==> src/rtl/health_monitor_scheduler_if.sv <==
// Bundle between the health monitor scheduler (slave) and its host/sensor front-end (master).
interface health_monitor_scheduler_if;
    logic       start;
    logic       sampleValid;
    logic       presureAbnormality;
    logic       bloodAbnormality;
    logic       fallDetected;
    logic [3:0] glycemicIndex;
    logic       temperatureAbnormality;
    logic       alarmAck;
    logic [4:0] sampleReq;
    logic       busy;
    logic [4:0] alarmVec;
    logic       alarmValid;
    logic [2:0] alarmCode;
    logic [4:0] sensorFault;

    modport master (
        output start, sampleValid, presureAbnormality, bloodAbnormality, fallDetected,
               glycemicIndex, temperatureAbnormality, alarmAck,
        input  sampleReq, busy, alarmVec, alarmValid, alarmCode, sensorFault
    );

    modport slave (
        input  start, sampleValid, presureAbnormality, bloodAbnormality, fallDetected,
               glycemicIndex, temperatureAbnormality, alarmAck,
        output sampleReq, busy, alarmVec, alarmValid, alarmCode, sensorFault
    );
endinterface

==> src/rtl/health_monitor_scheduler.sv <==
// Round-robin sequencer for five health detectors with persistence-filtered sticky alarms.
// Define HMS_TIMEOUT_EN to abandon a channel after TIMEOUT_CYCLES without sampleValid.
module health_monitor_scheduler #(
    parameter int         PERSIST        = 3,
    parameter logic [3:0] GI_LIMIT       = 4'd10,
    parameter int         TIMEOUT_CYCLES = 16
) (
    input  logic clk,
    input  logic rst,
    health_monitor_scheduler_if.slave bus
);
    typedef enum logic [1:0] {IDLE, REQ, EVAL, NEXT} state_t;
    localparam logic [2:0] PERSIST_C = 3'(PERSIST);

    state_t     state;
    logic [2:0] ch;
    logic [2:0] ch_inc;
    logic [2:0] cnt [5];
    logic [2:0] cnt_cur;
    logic [2:0] cnt_new;
    logic       abn_now;
    logic       abn_q;
    logic [4:0] ch_onehot;
    logic [4:0] inc_onehot;
    logic [2:0] code;

`ifdef HMS_TIMEOUT_EN
    localparam int WW = $clog2(TIMEOUT_CYCLES + 1);
    localparam logic [WW-1:0] TO_LAST = WW'(TIMEOUT_CYCLES - 1);
    logic [WW-1:0] wait_cnt;
`else
    assign bus.sensorFault = 5'd0;
`endif

    always_comb begin
        abn_now = 1'b0;
        cnt_cur = 3'd0;
        case (ch)
            3'd0: begin abn_now = bus.presureAbnormality;         cnt_cur = cnt[0]; end
            3'd1: begin abn_now = bus.bloodAbnormality;           cnt_cur = cnt[1]; end
            3'd2: begin abn_now = bus.fallDetected;               cnt_cur = cnt[2]; end
            3'd3: begin abn_now = (bus.glycemicIndex >= GI_LIMIT); cnt_cur = cnt[3]; end
            3'd4: begin abn_now = bus.temperatureAbnormality;     cnt_cur = cnt[4]; end
            default: ;
        endcase
    end

    assign ch_inc     = (ch == 3'd4) ? 3'd0 : ch + 3'd1;
    assign ch_onehot  = 5'b00001 << ch;
    assign inc_onehot = 5'b00001 << ch_inc;
    assign cnt_new    = !abn_q ? 3'd0 : (cnt_cur >= PERSIST_C) ? PERSIST_C : cnt_cur + 3'd1;

    // Fixed clinical priority: fall, pressure, temperature, blood, glycemic.
    always_comb begin
        if      (bus.alarmVec[2]) code = 3'd2;
        else if (bus.alarmVec[0]) code = 3'd0;
        else if (bus.alarmVec[4]) code = 3'd4;
        else if (bus.alarmVec[1]) code = 3'd1;
        else if (bus.alarmVec[3]) code = 3'd3;
        else                      code = 3'd7;
    end

    assign bus.alarmCode  = code;
    assign bus.alarmValid = |bus.alarmVec;

    always_ff @(posedge clk or posedge rst) begin
        if (rst) begin
            state         <= IDLE;
            ch            <= 3'd0;
            abn_q         <= 1'b0;
            bus.sampleReq <= 5'd0;
            bus.busy      <= 1'b0;
            bus.alarmVec  <= 5'd0;
            for (int i = 0; i < 5; i++) cnt[i] <= 3'd0;
`ifdef HMS_TIMEOUT_EN
            wait_cnt        <= '0;
            bus.sensorFault <= 5'd0;
`endif
        end else begin
            // Ack clears first; the EVAL writes below override it for the active channel.
            if (bus.alarmAck) begin
                bus.alarmVec <= 5'd0;
                for (int i = 0; i < 5; i++) cnt[i] <= 3'd0;
`ifdef HMS_TIMEOUT_EN
                bus.sensorFault <= 5'd0;
`endif
            end
            case (state)
                IDLE: begin
                    if (bus.start) begin
                        state         <= REQ;
                        bus.sampleReq <= ch_onehot;
                        bus.busy      <= 1'b1;
`ifdef HMS_TIMEOUT_EN
                        wait_cnt      <= '0;
`endif
                    end
                end
                REQ: begin
                    if (bus.sampleValid) begin
                        abn_q         <= abn_now;
                        state         <= EVAL;
                        bus.sampleReq <= 5'd0;
                    end
`ifdef HMS_TIMEOUT_EN
                    else if (wait_cnt == TO_LAST) begin
                        bus.sensorFault[ch] <= 1'b1;
                        state               <= NEXT;
                        bus.sampleReq       <= 5'd0;
                    end else begin
                        wait_cnt <= wait_cnt + 1'b1;
                    end
`endif
                end
                EVAL: begin
                    cnt[ch] <= cnt_new;
                    if (cnt_new == PERSIST_C) bus.alarmVec[ch] <= 1'b1;
                    state <= NEXT;
                end
                NEXT: begin
                    ch <= ch_inc;
                    if (bus.start) begin
                        state         <= REQ;
                        bus.sampleReq <= inc_onehot;
`ifdef HMS_TIMEOUT_EN
                        wait_cnt      <= '0;
`endif
                    end else begin
                        state    <= IDLE;
                        bus.busy <= 1'b0;
                    end
                end
                default: state <= IDLE;
            endcase
        end
    end
endmodule

==> src/flat_wrapper.sv <==
// flat-port wrapper written by rule: the top's interface ports become plain ports
module health_monitor_scheduler_flat 
#(
    parameter int         PERSIST        = 3,
    parameter logic [3:0] GI_LIMIT       = 4'd10,
    parameter int         TIMEOUT_CYCLES = 16
)
  (clk, rst, bus_start, bus_sampleValid, bus_presureAbnormality, bus_bloodAbnormality, bus_fallDetected, bus_glycemicIndex, bus_temperatureAbnormality, bus_alarmAck, bus_sampleReq, bus_busy, bus_alarmVec, bus_alarmValid, bus_alarmCode, bus_sensorFault);
  health_monitor_scheduler_if bus_i ();
  input  logic clk;
  input  logic rst;
  input wire logic [$bits(bus_i.start)-1:0] bus_start;
  input wire logic [$bits(bus_i.sampleValid)-1:0] bus_sampleValid;
  input wire logic [$bits(bus_i.presureAbnormality)-1:0] bus_presureAbnormality;
  input wire logic [$bits(bus_i.bloodAbnormality)-1:0] bus_bloodAbnormality;
  input wire logic [$bits(bus_i.fallDetected)-1:0] bus_fallDetected;
  input wire logic [$bits(bus_i.glycemicIndex)-1:0] bus_glycemicIndex;
  input wire logic [$bits(bus_i.temperatureAbnormality)-1:0] bus_temperatureAbnormality;
  input wire logic [$bits(bus_i.alarmAck)-1:0] bus_alarmAck;
  output wire logic [$bits(bus_i.sampleReq)-1:0] bus_sampleReq;
  output wire logic [$bits(bus_i.busy)-1:0] bus_busy;
  output wire logic [$bits(bus_i.alarmVec)-1:0] bus_alarmVec;
  output wire logic [$bits(bus_i.alarmValid)-1:0] bus_alarmValid;
  output wire logic [$bits(bus_i.alarmCode)-1:0] bus_alarmCode;
  output wire logic [$bits(bus_i.sensorFault)-1:0] bus_sensorFault;
  assign bus_i.start = bus_start;
  assign bus_i.sampleValid = bus_sampleValid;
  assign bus_i.presureAbnormality = bus_presureAbnormality;
  assign bus_i.bloodAbnormality = bus_bloodAbnormality;
  assign bus_i.fallDetected = bus_fallDetected;
  assign bus_i.glycemicIndex = bus_glycemicIndex;
  assign bus_i.temperatureAbnormality = bus_temperatureAbnormality;
  assign bus_i.alarmAck = bus_alarmAck;
  assign bus_sampleReq = bus_i.sampleReq;
  assign bus_busy = bus_i.busy;
  assign bus_alarmVec = bus_i.alarmVec;
  assign bus_alarmValid = bus_i.alarmValid;
  assign bus_alarmCode = bus_i.alarmCode;
  assign bus_sensorFault = bus_i.sensorFault;
  health_monitor_scheduler #(.PERSIST(PERSIST), .GI_LIMIT(GI_LIMIT), .TIMEOUT_CYCLES(TIMEOUT_CYCLES)) u_core (.clk(clk), .rst(rst), .bus(bus_i));
endmodule
==> config.mk <==
export PLATFORM = ihp-sg13g2
export DESIGN_NAME = health_monitor_scheduler_flat
export DESIGN_NICKNAME = d
export VERILOG_FILES = /design/src/rtl/health_monitor_scheduler_if.sv /design/src/rtl/health_monitor_scheduler.sv /design/src/flat_wrapper.sv
export SDC_FILE = /design/constraint.sdc
export NUM_CORES = 1
export LEC_CHECK = 0
export BUFFER_PORTS_ARGS = -buffer_cell sg13g2_buf_2
export CAP_MARGIN = 20
export CORE_MARGIN = 24
export CORE_UTILIZATION = 50
export DETAILED_ROUTE_END_ITERATION = 16
export PLACE_DENSITY = 0.77
export SLEW_MARGIN = 20
export SYNTH_ARGS = -nofsm -noshare
export SYNTH_HDL_FRONTEND = slang
export SYNTH_SLANG_ARGS = --single-unit
==> constraint.sdc <==
create_clock -name clk -period 0.9 [get_ports clk]
set_input_delay 0.18 -clock clk [delete_from_list [all_inputs] [get_ports clk]]
set_output_delay 0.18 -clock clk [all_outputs]
set_load 0.01 [all_outputs]
==> results of run 1 <==
-- metal layers --
metal,vias up,share of wire [%]
Metal3,59,42
Metal2,800,53
Metal1,844,-
Metal5,-,0
Metal4,0,4.7
-- cells by family (layout without fill, tap and decap cells) --
logic type | Yosys count | after routing | share of synthesized area (%)
AOI/OAI and AO/OA | 44 | 44 | 13.7
xor gates and xnor gates | 1 | 1 | 0.478
buffers and inverters | 21 | 106 | 6.70
DFF | 32 | 32 | 51.7
muxes | 5 | 5 | 2.99
other | 1 | 5 | 0.239
and+or+nand+nor | 86 | 86 | 24.2
-- critical path: stages, from the launching register on --
cell	delay (ns)
sg13g2_dfrbpq_2	0.20
sg13g2_buf_4	0.08
sg13g2_mux2_1	0.14
sg13g2_nand3_1	0.07
sg13g2_o21ai_1	0.05
sg13g2_buf_2	0.11
sg13g2_nor2b_2	0.15
sg13g2_o21ai_1	0.09
-- repair_timing --
action | 4_1_cts | 5_1_grt
hold buffers | 0 | 0
endpoints found under the setup margin | 30 | 31
gates resized for setup | 27 | 21
endpoints found under the hold margin | 0 | 0
pin swaps | 15 | 27
setup buffers | 9 | 10
-- cell usage after synthesis (all sizes together), types with 5 or more instances --
cell type | number | area (sq um)
dfrbpq | 32 | 1570
nor2 | 11 | 83.5
nand3 | 8 | 72.6
and2 | 8 | 72.6
nor2b | 10 | 94.3
inv | 9 | 50.8
a22oi | 5 | 54.2
nand2b | 8 | 72.6
mux2 | 5 | 90.7
nor3 | 5 | 45.4
nand2 | 26 | 189
buf | 12 | 152
a21oi | 6 | 54.4
o21ai | 31 | 281
-- stage by stage --
step	power, uW	worst slack (ns)	area [sq um]
floorplan	3440	-0.0539	3080
global placement	3860	-0.114	3520
detailed placement	3920	-0.156	3520
CTS	4800	-0.0973	3830
global route	5390	-0.178	4010
finish	5130	-0.122	4010
-- registers in the layout, indices dropped and copies added (netlist names) --
| name | count |
|---|---|
| u_core.bus.sampleReq | 5 |
| u_core.ch | 3 |
| u_core.bus.busy | 1 |
| u_core.state | 2 |
| u_core.bus.alarmVec | 5 |
| u_core.abn_q | 1 |
| u_core.cnt | 15 |
-- worst min-delay path by stage --
stage | from | endpoint | slack [ns] | cells after the start
CTS | bus_start | u_core.bus.sampleReq[3]$_DFFE_PP0P_ | 0.20 | 3
finish | bus_start | u_core.bus.sampleReq[3]$_DFFE_PP0P_ | 0.21 | 3
floorplan | u_core.cnt[11]$_DFF_PP0_ | u_core.cnt[11]$_DFF_PP0_ | 0.25 | 1
global route | bus_alarmAck | u_core.cnt[14]$_DFF_PP0_ | 0.22 | 3
global placement | u_core.cnt[11]$_DFF_PP0_ | u_core.cnt[11]$_DFF_PP0_ | 0.26 | 1
detailed placement | u_core.cnt[2]$_DFF_PP0_ | u_core.cnt[2]$_DFF_PP0_ | 0.27 | 1
-- cell type report --
class                      count  share of cell area (%)
clock buffer                   9                    3.26
sequential                    32                    39.5
inverter                       9                    1.36
multi-input combinational    136                    34.1
timing repair buffer          88                    20.9
tie                            5                   0.906
-- power groups by stage --
stage	clock network [uW]	registers, uW	logic [uW]
finish	678	2480	1970
global route	751	2500	2130
CTS	688	2470	1640
detailed placement	0	2470	1450
global placement	0	2460	1410
floorplan	0	2440	998
-- placed cells by master, fill, tap and decap left out, types with 4 or more instances in the layout --
master / instances
sg13g2_o21ai_1: 31
sg13g2_buf_8: 6
sg13g2_nor2_2: 5
sg13g2_nor2_1: 6
sg13g2_nor2b_2: 7
sg13g2_inv_1: 6
sg13g2_dfrbpq_1: 24
sg13g2_nand3_1: 8
sg13g2_dfrbpq_2: 8
sg13g2_buf_1: 35
sg13g2_tielo: 5
sg13g2_nand2_1: 25
sg13g2_a22oi_1: 5
sg13g2_a21oi_1: 4
sg13g2_mux2_1: 5
sg13g2_and2_1: 8
sg13g2_nand2b_1: 6
sg13g2_buf_2: 44
sg13g2_buf_4: 12
==> reports/qor.log, run 1 <==
INFO  run_status     run_status=complete, but fails checks
INFO  run_status     violations=negative setup slack
INFO  route          metal2_wire_length=3.70mm
INFO  synthesis      syn_area_per_cell=16.0squm
INFO  die            initial_utilization=54.3%
INFO  die            die_w=126um
INFO  die            coreArea=5580squm
INFO  worst_setup_path cp_max_fo=5
INFO  grt            global_route.overflow_total=0
INFO  route          detailroute.wirelength.metal4=324um
INFO  power          pwr-share-clk=13.2%
INFO  sta            max_freq=979MHz
INFO  sta            layout_setup_ws=-0.122ns
INFO  route          route.final.wire_length=6.92mm
INFO  place          detailedPlacementHpwl=4.89mm
INFO  route          post_drt_via_cell_ratio=6.10
INFO  finish         finish.net_count=294
INFO  worst_setup_path worst_ep_required_time=0.99ns
INFO  power          p_switching=1450uW
INFO  sta            timing.slew.headroom=91.6%
INFO  worst_setup_path critPathLaunch=u_core.ch[0]$_DFFE_PP0P_
INFO  power          p_comb_share=38.4%
INFO  worst_setup_path rr_endpoint=u_core.cnt[9]$_DFF_PP0_
INFO  worst_setup_path timing.setup.critical_path_class=flop to flop
INFO  synthesis      yosysWarningCount=1
INFO  die            num_tap_cells=0
INFO  die            dieHeight=126um
INFO  power          power_leakage=0.130uW
INFO  finish         syn2layout_area_growth=32.1%
INFO  worst_setup_path timing.critical_path.to_type=flop
INFO  route          drtPass1Iterations=4
INFO  finish         multi_input_area=1360squm
INFO  clocking       cts_sinks=32
INFO  grt            gr-usage-metal2=15.3%
INFO  die            floorplan.rows=19
INFO  power          ir_drop=0.00916V
INFO  clocking       tritoncts_clock_tree=done
INFO  route          post_drt_wl_per_cell=24.8um
INFO  finish         post_route_cells_drive_above_1_share=34.1%
INFO  synthesis      postSynthRegisterBits=32
INFO  worst_setup_path worstSetupStartpointType=flop
INFO  sta            fin_crit_sh=114%
INFO  worst_setup_path reg2reg_slack=-0.12ns
INFO  finish         finish.utilization=71.7%
INFO  route          via_count=1703
INFO  sta            finalHoldViolations=0
INFO  flow_run       max_cap_viol=0
INFO  synthesis      dominantRegCellSynth=sg13g2_dfrbpq_1
INFO  power          power_report.internal_total=3680uW
INFO  sta            number_of_max_fanout_violations_in_the_final_report=0
INFO  grt            antenna_found_initial=0
INFO  finish         num-fill-cells=248
INFO  worst_hold_path timing.hold.worst.class=input port to flop
INFO  route          detailedRoute.firstIterationViolations=166
INFO  worst_setup_path worst_r2r_path_depth=7
INFO  finish         regArea=1580squm
INFO  synthesis      syn-cell-area=3030squm
INFO  place          portBuffers=26
INFO  power          power_frac_seq=48.4%
INFO  grt            grtUsagemetal4=0%
INFO  route          ant_nets=0
INFO  worst_setup_path reg2reg_from=u_core.ch[0]$_DFFE_PP0P_
INFO  synthesis      yosys.cell_types.count=25
INFO  sta            period_minus_slack=1.02ns
INFO  power          pwr_dens=1280nW/um^2
INFO  sta            worst_pin_slew=0.211ns
INFO  die            design.die.area=15800squm
INFO  worst_setup_path arrival=1.12ns
INFO  finish         finish.cell_count_without_fillers=279
INFO  finish         antenna_cells_inserted=0
INFO  sta            slew_violations=0
INFO  sta            setup-tns-final=-1.72ns
INFO  grt            top_usage_layer=Metal2
INFO  sta            setup-violations-final=24
INFO  power          netSwitchingFraction=28.3%
INFO  clocking       clk_transition_reported_paths=0.04ns
INFO  route          detailroute.wirelength.metal3=2.90mm
INFO  clocking       htree_num_levels=3
INFO  route          drc_errors=0
INFO  worst_setup_path timing.critical_path.to=u_core.cnt[9]$_DFF_PP0_
INFO  grt            grt_first_pass_wirelength=10.2mm
INFO  place          dp_cells=251
INFO  die            design.portCount=33
INFO  clocking       clkLatencyLatePin=0.22ns
INFO  sta            holdWs=0.209ns
INFO  clocking       cts-root-buf=sg13g2_buf_4
INFO  clocking       cts.path.max_buffers=2
INFO  sta            final.setup_skew=0.00476ns
INFO  clocking       cts-buffers-inserted=9
INFO  grt            grt_max_degree=9
INFO  grt            groute.layer.metal3.usage=8.84%
INFO  synthesis      synth_seq_area_share=51.7%
INFO  grt            grt_pass1_vias=1633
INFO  place          finalWeightedCongestion=0.524
INFO  grt            all_layer_global_routing_usage=5.85%
INFO  synthesis      postSynthCellCount=190
INFO  sta            rsz0062_at_grt=true
No activity file was read; power rests on OpenSTA's default activity.
==> run 2: changes to the inputs <==
ABC_AREA = 1   (was default)
SKIP_LAST_GASP = 1   (was default)
==> run 2 against run 1 <==
The flow still finishes with violations (negative setup slack). Power down 6.5%. Area after synthesis rose by 0.12%. Clock-buffer cell count rose by 7. Via count shrank 4.6%. Design area unchanged. Critical path depth up 2. Routed wire length shrank 9.0%. Fmax rose by 1.4%. Flip-flop and latch count unchanged. Setup slack gained 0.014 ns. Final cell count rose by 12%. Critical endpoint is now u_core.bus.sampleReq[2]$_DFFE_PP0P_. Highest routed layer unchanged.
==> reports/qor.log, run 2 <==
INFO  die            design.portCount=33 [unchanged]
INFO  worst_setup_path worst_ep_required_time=1.01ns [+0.02 ns]
INFO  sta            finalHoldViolations=0 [unchanged]
INFO  clocking       cts-root-buf=sg13g2_buf_4
INFO  route          post_drt_wl_per_cell=20.2um [-19%]
INFO  worst_hold_path worst_hold_startpoint=bus_alarmAck
INFO  die            design.die.area=15900squm [about the same]
INFO  finish         finish.net_count=320 [+8.8%]
INFO  finish         finish.utilization=71.7% [unchanged]
INFO  flow_run       max_cap_viol=0 [unchanged]
INFO  grt            grt_first_pass_wirelength=10.2mm [-0.56%]
INFO  worst_hold_path whs_endpoint=u_core.cnt[8]$_DFF_PP0_
INFO  synthesis      synth_commonest_cells=47 x sg13g2_nand2_1, 37 x sg13g2_nand3_1, 32 x sg13g2_dfrbpq_1
INFO  finish         post_route_cells_drive_above_1_share=28.8% [-5.2 points]
INFO  grt            antenna_found_initial=0 [unchanged]
INFO  place          pre_cts_slack=-0.108ns [+0.0486 ns]
INFO  sta            setup-tns-final=-2.01ns [-0.294 ns]
INFO  die            coreArea=5580squm [unchanged]
INFO  place          portBuffers=26 [unchanged]
INFO  sta            fin_crit_sh=112% [-1.5 points]
INFO  worst_setup_path reg2reg_from=u_core.ch[1]$_DFFE_PP0P_
INFO  synthesis      yosysWarningCount=1 [unchanged]
INFO  route          detailedRoute.firstIterationViolations=84 [-49%]
INFO  die            initial_utilization=54.4% [+0.065 points]
INFO  power          power_leakage=0.120uW [-7.7%]
INFO  finish         layout.cells.most_common_list=53 x sg13g2_buf_1, 43 x sg13g2_nand2_1, 37 x sg13g2_nand3_1, 37 x sg13g2_buf_2
INFO  worst_setup_path max_stage_delay=0.22ns [+0.02 ns]
INFO  power          total_power=4800uW [-6.5%]
INFO  place          finalWeightedCongestion=0.471 [-10%]
INFO  synthesis      cell_types_occupying_the_most_area_after_synthesis=sg13g2_dfrbpq_1 52%, sg13g2_nand2_1 11%, sg13g2_nand3_1 11%, sg13g2_inv_1 5.4%, sg13g2_nor2_1 4.1%
INFO  route          post_drt_via_cell_ratio=5.21 [-15%]
INFO  worst_setup_path timing.setup.critical_path_class=flop to flop
INFO  clocking       tritoncts_clock_tree=done
INFO  sta            number_of_max_fanout_violations_in_the_final_report=0 [unchanged]
INFO  clocking       clk_transition_reported_paths=0.04ns [about the same]
INFO  grt            grt_pass1_vias=1680 [+2.9%]
INFO  worst_setup_path rr_endpoint=u_core.bus.sampleReq[2]$_DFFE_PP0P_
INFO  sta            layout_setup_ws=-0.108ns [+0.0136 ns]
INFO  worst_setup_path cp_max_fo=5 [unchanged]
INFO  sta            holdWs=0.0998ns [-0.109 ns]
INFO  worst_setup_path timing.critical_path.to_type=flop
INFO  grt            grt_max_degree=9 [unchanged]
INFO  grt            global_route.overflow_total=0 [unchanged]
INFO  die            floorplan.rows=19 [unchanged]
INFO  worst_hold_path whs_path_depth=2 [-1]
INFO  route          drc_errors=0 [unchanged]
INFO  clocking       htree_num_levels=3 [unchanged]
INFO  worst_setup_path critical_path.top_delay_family=simple AND/OR/NAND/NOR gates
INFO  synthesis      synthDominantCellAreaShare=51.6% [-0.063 points]
INFO  power          pwr_dens=1200nW/um^2 [-6.5%]
INFO  finish         largest-register=u_core.cnt
INFO  route          via_count=1625 [-4.6%]
INFO  route          ant_nets=0 [unchanged]
INFO  sta            slew_violations=0 [unchanged]
INFO  worst_setup_path cp.depth=9 [+2]
INFO  worst_setup_path arrival=1.11ns [about the same]
INFO  worst_setup_path path_buf_inv=2 [unchanged]
INFO  worst_setup_path crit_chain=buf_8 > nand2_2 > nand3_1 > nand2_1 > o21ai_1 > buf_2 > nor3_2 > nand2_1 > nand2_1
INFO  worst_hold_path timing.hold.worst.class=input port to flop
INFO  finish         most_common_library_cell_in_the_layout_ignoring_fill_and_taps=sg13g2_buf_1
INFO  worst_setup_path worst_r2r_path_depth=9 [+2]
INFO  synthesis      postSynthRegisterBits=32 [unchanged]
INFO  clocking       hold_buffers=0 [unchanged]
INFO  worst_setup_path reg2reg_slack=-0.11ns [about the same]
INFO  synthesis      dominantRegCellSynth=sg13g2_dfrbpq_1
INFO  finish         antenna_cells_inserted=0 [unchanged]
INFO  die            die_w=126um [about the same]
INFO  sta            final.setup_skew=0.00565ns [+0.000889 ns]
INFO  grt            all_layer_global_routing_usage=5.84% [-0.0064 points]
INFO  power          ir_drop=0.0137V [+49%]
INFO  route          drtPass1Iterations=4 [unchanged]
INFO  sta            worst_pin_slew=0.153ns [-0.0577 ns]
INFO  synthesis      postSynthCellCount=214 [+13%]
INFO  sta            period_minus_slack=1.01ns [-0.0136 ns]
INFO  die            dieHeight=126um [about the same]
INFO  clocking       cts_sinks=32 [unchanged]
INFO  synthesis      yosys.cell_types.count=25 [unchanged]
INFO  synthesis      yosysMostFrequentCell=sg13g2_nand2_1
INFO  run_status     violations=negative setup slack
INFO  synthesis      area_leader_netlist=sg13g2_dfrbpq_1
INFO  worst_setup_path worstSetupStartpointType=flop
INFO  place          detailedPlacementHpwl=4.44mm [-9.3%]
INFO  sta            setup-violations-final=26 [+8.3%]
INFO  clocking       clkLatencyLatePin=0.23ns [about the same]
INFO  finish         syn2layout_area_growth=31.9%
INFO  sta            rsz0062_at_grt=true
INFO  sta            max_freq=992MHz [+1.4%]
INFO  run_status     run_status=complete, but fails checks
INFO  clocking       cts.path.max_buffers=2 [unchanged]
INFO  finish         largest_register_ff_count=15 [unchanged]
INFO  finish         reg_top3=u_core.cnt: 15 flops, u_core.bus.alarmVec: 5 flops, u_core.bus.sampleReq: 5 flops
INFO  synthesis      syn_area_per_cell=14.2squm [-11%]
INFO  synthesis      synth_seq_area_share=51.6% [-0.063 points]
INFO  worst_setup_path path_common_cell=sg13g2_nand2_1
INFO  route          route.final.wire_length=6.30mm [-9.0%]
INFO  sta            timing.slew.headroom=93.9% [+2.3 points]
INFO  die            num_tap_cells=0 [unchanged]
INFO  worst_setup_path cpMaxStageDelayCell=sg13g2_dfrbpq_2
INFO  clocking       cts-buffers-inserted=9 [unchanged]
INFO  synthesis      syn-cell-area=3040squm [+0.12%]
run 2: layout make-up:
class                   count  area, sq um
clock buffers              16          181
fillers                   283         1580
inverters                  33          212
multi-input cells         141         1280
flip-flops and latches     32         1580
tie cells                   5         36.3
repair buffers             85          717
run 2: worst max-delay path by stage:
stage | startpoint | endpoint | slack [ns]
after detailed placement | u_core.ch[1]$_DFFE_PP0P_ | u_core.cnt[10]$_DFF_PP0_ | -0.11
final | u_core.ch[1]$_DFFE_PP0P_ | u_core.bus.sampleReq[2]$_DFFE_PP0P_ | -0.11
after CTS | u_core.ch[2]$_DFFE_PP0P_ | u_core.bus.alarmVec[4]$_DFF_PP0_ | -0.07
after global placement | u_core.ch[1]$_DFFE_PP0P_ | u_core.cnt[4]$_DFF_PP0_ | -0.09
after global routing | u_core.ch[1]$_DFFE_PP0P_ | u_core.bus.sampleReq[2]$_DFFE_PP0P_ | -0.24
after floorplan | u_core.ch[1]$_DFFE_PP0P_ | u_core.bus.sampleReq[0]$_DFFE_PP0P_ | 0.002
run 2: per-stage QoR:
step / area (sq um) / instances
floorplan: 3070 / 218
global placement: 3600 / 280
detailed placement: 3600 / 280
CTS: 3900 / 307
global route: 4010 / 312
finish: 4010 / 312
run 2: cells by family after synthesis:
group / Yosys count / synth area share (%)
buffers and inverters: 40 / 8.12
DFF: 32 / 51.6
AOI/OAI and AO/OA: 12 / 3.88
and+or+nand+nor: 129 / 36.1
other: 1 / 0.239
run 2: routing by layer:
| layer | wire [um] | track usage (%) |
|---|---|---|
| Metal5 | 0 | 0 |
| Metal4 | 208 | 0 |
| Metal3 | 2640 | 8.61 |
| Metal2 | 3450 | 15.6 |
run 2: what timing repair did:
item | 4_1_cts | 5_1_grt
cloned | 0 | 0
gates resized for setup | 15 | 19
setup buffers | 11 | 5
pin swaps | 10 | 20
endpoints found under the setup margin | 27 | 31
run 2: power breakdown:
part | switching (uW) | internal, uW
registers | 162 | 2310
logic | 857 | 652
clock network | 358 | 452
total | 1380 | 3420
run 2: worst reg2reg max path, stage by stage, from the launching register on:
cell and delay [ns]:
sg13g2_dfrbpq_2 0.22, sg13g2_buf_8 0.09, sg13g2_nand2_2 0.03, sg13g2_nand3_1 0.10, sg13g2_nand2_1 0.06, sg13g2_o21ai_1 0.05, sg13g2_buf_2 0.10, sg13g2_nor3_2 0.10
sg13g2_nand2_1 0.09, sg13g2_nand2_1 0.05
==> run 3: changes to the inputs <==
ABC_AREA = 0   (was 1)
==> run 3 against run 2 <==
The run still ends with negative setup slack unresolved. Sequential power about the same. Sequential share of layout area is essentially flat. Combinational power grew 32%. Clock power down 17%. Clock skew fell by 0.0014 ns. Critical path depth fell by 2. First-iteration DRC count increased by 26%.
==> reports/qor.log, run 3 (same netlist as run 1, synthesis figures left out) <==
INFO  place          dp_cells=251 [-10%]
INFO  place          pre_cts_slack=-0.156ns [-0.0486 ns]
INFO  clocking       clkLatencyLatePin=0.21ns [-0.02 ns]
INFO  sta            worst_pin_slew=0.222ns [+0.0687 ns]
INFO  grt            global_route.overflow_total=0 [unchanged]
INFO  finish         largest-register=u_core.cnt
INFO  sta            setup-tns-final=-1.81ns [+0.201 ns]
INFO  clocking       cts.path.max_buffers=2 [unchanged]
INFO  finish         regArea=1580squm [-0.11%]
INFO  route          detailedRoute.firstIterationViolations=106 [+26%]
INFO  sta            slew_violations=0 [unchanged]
INFO  route          ant_nets=0 [unchanged]
INFO  finish         antenna_cells_inserted=0 [unchanged]
INFO  die            num_tap_cells=0 [unchanged]
INFO  worst_setup_path cp_max_fo=6 [+1]
INFO  worst_setup_path timing.setup.critical_path_class=flop to flop
INFO  grt            all_layer_global_routing_usage=5.86% [+0.026 points]
INFO  finish         largest_register_ff_count=15 [unchanged]
INFO  finish         most_common_library_cell_in_the_layout_ignoring_fill_and_taps=sg13g2_buf_2
INFO  route          post_drt_via_cell_ratio=5.97 [+15%]
INFO  sta            final.setup_skew=0.00429ns [-0.00136 ns]
INFO  sta            number_of_max_fanout_violations_in_the_final_report=0 [unchanged]
INFO  run_status     run_status=complete, but fails checks
INFO  worst_hold_path timing.hold.worst.class=input port to flop
INFO  flow_run       max_cap_viol=0 [unchanged]
INFO  die            design.portCount=33 [unchanged]
INFO  power          pwr_dens=1280nW/um^2 [+7.4%]
INFO  worst_setup_path path_common_cell=sg13g2_o21ai_1
INFO  grt            grt_pass1_vias=1634 [-2.7%]
INFO  route          drc_errors=0 [unchanged]
INFO  finish         post_route_cells_drive_above_1_share=33.7% [+4.8 points]
INFO  sta            timing.slew.headroom=91.1% [-2.7 points]
INFO  clocking       cts-root-buf=sg13g2_buf_4
INFO  route          drtPass1Iterations=4 [unchanged]
INFO  finish         syn2layout_area_growth=31.9% [about the same]
INFO  place          portBuffers=26 [unchanged]
INFO  finish         finish.cell_count_without_fillers=279 [-11%]
INFO  worst_setup_path crit_chain=buf_8 > nor2b_1 > buf_1 > nor2_1 > o21ai_1 > nand3_1 > o21ai_1
INFO  die            initial_utilization=54.3% [-0.065 points]
INFO  finish         multi_input_area=1360squm [+6.7%]
INFO  grt            antenna_found_initial=0 [unchanged]
INFO  sta            fin_crit_sh=114% [+2.1 points]
INFO  die            coreArea=5580squm [unchanged]
INFO  finish         layout.cells.most_common_list=44 x sg13g2_buf_2, 35 x sg13g2_buf_1, 31 x sg13g2_o21ai_1
INFO  run_status     violations=negative setup slack
INFO  worst_setup_path max_stage_delay=0.22ns [about the same]
INFO  clocking       tritoncts_clock_tree=done
INFO  clocking       hold_buffers=0 [unchanged]
INFO  clocking       cts-buffers-inserted=9 [unchanged]
INFO  clocking       clk_transition_reported_paths=0.04ns [about the same]
INFO  sta            max_freq=974MHz [-1.9%]
INFO  worst_setup_path worstSetupStartpointType=flop
INFO  grt            grt_max_degree=9 [unchanged]
INFO  grt            grt_first_pass_wirelength=10.3mm [+0.92%]
INFO  worst_setup_path cpMaxStageDelayCell=sg13g2_dfrbpq_2
INFO  sta            setup-violations-final=25 [-3.8%]
INFO  power          ir_drop=0.0104V [-24%]
INFO  sta            layout_setup_ws=-0.127ns [-0.0192 ns]
INFO  die            die_w=126um [about the same]
INFO  finish         reg_top3=u_core.cnt: 15 flops, u_core.bus.alarmVec: 5 flops, u_core.bus.sampleReq: 5 flops
INFO  worst_setup_path worst_ep_required_time=0.98ns [-0.03 ns]
INFO  sta            period_minus_slack=1.03ns [+0.0192 ns]
INFO  worst_setup_path timing.critical_path.to_type=flop
INFO  finish         finish.net_count=294 [-8.1%]
INFO  route          via_count=1667 [+2.6%]
INFO  sta            rsz0062_at_grt=true
INFO  clocking       cts_sinks=32 [unchanged]
INFO  die            dieHeight=126um [about the same]
INFO  place          finalWeightedCongestion=0.524 [+11%]
INFO  finish         num-fill-cells=256 [-9.5%]
INFO  power          power_leakage=0.129uW [+7.3%]
INFO  route          post_drt_wl_per_cell=25.2um [+25%]
INFO  route          route.final.wire_length=7.02mm [+11%]
INFO  worst_setup_path arrival=1.11ns [about the same]
INFO  clocking       htree_num_levels=3 [unchanged]
INFO  place          detailedPlacementHpwl=4.89mm [+10%]
INFO  die            floorplan.rows=19 [unchanged]
INFO  die            design.die.area=15800squm [about the same]
INFO  sta            finalHoldViolations=0 [unchanged]
run 3: cell types whose count changed in the layout (fill, tap and decap cells not counted), moves of 7 or more:
cell	delta
sg13g2_and2_1	+7
sg13g2_buf_1	-18
sg13g2_buf_2	+7
sg13g2_inv_1	-17
sg13g2_nand2_1	-18
sg13g2_nand2_2	-7
sg13g2_nand3_1	-29
sg13g2_o21ai_1	+25
run 3: layer usage:
metal   share of wire [%]  global-route usage (%)  vias to the layer above  wire, um
Metal1                  -                       -                      839         -
Metal2                 53                    15.3                      752      3700
Metal3                 41                    8.84                       76      2870
Metal4                6.3                  0.0293                        0       444
Metal5                  0                       0                        -         0
run 3: stage by stage:
stage                     instance area, sq um  utilization, %  power (uW)  hold slack (ns)
after floorplan                           3080               -        3440            0.253
after global placement                    3520            63.1        3860            0.263
after detailed placement                  3520            63.1        3920            0.269
after CTS                                 3830            68.6        4790            0.197
after global routing                      4000            71.7        5410            0.218
final                                     4000            71.7        5140            0.213
run 3: area by class of cell:
cell class	instances	share of cell area (%)
Inverter	9	1.36
Multi-Input combinational cell	136	34.0
Clock buffer	9	3.26
Sequential cell	32	39.5
Timing Repair Buffer	88	20.9
Tie cell	5	0.907
run 3: worst paths after layout:
path / cells after the start / slack (ns) / endpoint / start
setup reg to reg: 7 / -0.13 / u_core.bus.sampleReq[2]$_DFFE_PP0P_ / u_core.ch[1]$_DFFE_PP0P_
setup / recovery: 7 / -0.13 / u_core.bus.sampleReq[2]$_DFFE_PP0P_ / u_core.ch[1]$_DFFE_PP0P_
min in group asynchronous: 2 / 0.23 / u_core.cnt[8]$_DFF_PP0_ / rst
max in group asynchronous: 3 / 0.47 / u_core.cnt[1]$_DFF_PP0_ / rst
hold / removal: 3 / 0.21 / u_core.bus.sampleReq[3]$_DFFE_PP0P_ / bus_start
hold reg to reg: 1 / 0.27 / u_core.cnt[2]$_DFF_PP0_ / u_core.cnt[2]$_DFF_PP0_
run 3: what timing repair did:
item | CTS | global route
endpoints found under the setup margin | 30 | 31
gates resized for setup | 26 | 21
setup buffers | 9 | 10
pin swaps | 15 | 28
cloned | 0 | 0
run 3: worst max-delay path: cells and delay by family, from the launching register on:
| family | cells | cell delay (ns) |
|---|---|---|
| buffers and inverters | 2 | 0.19 |
| DFF | 1 | 0.22 |
| and+or+nand+nor | 3 | 0.23 |
| AOI/OAI and AO/OA | 2 | 0.25 |
run 3: power breakdown:
part	total (uW)	internal [uW]	switching, uW
combinational	1990	1000	986
clock	675	365	310
sequential	2480	2310	170
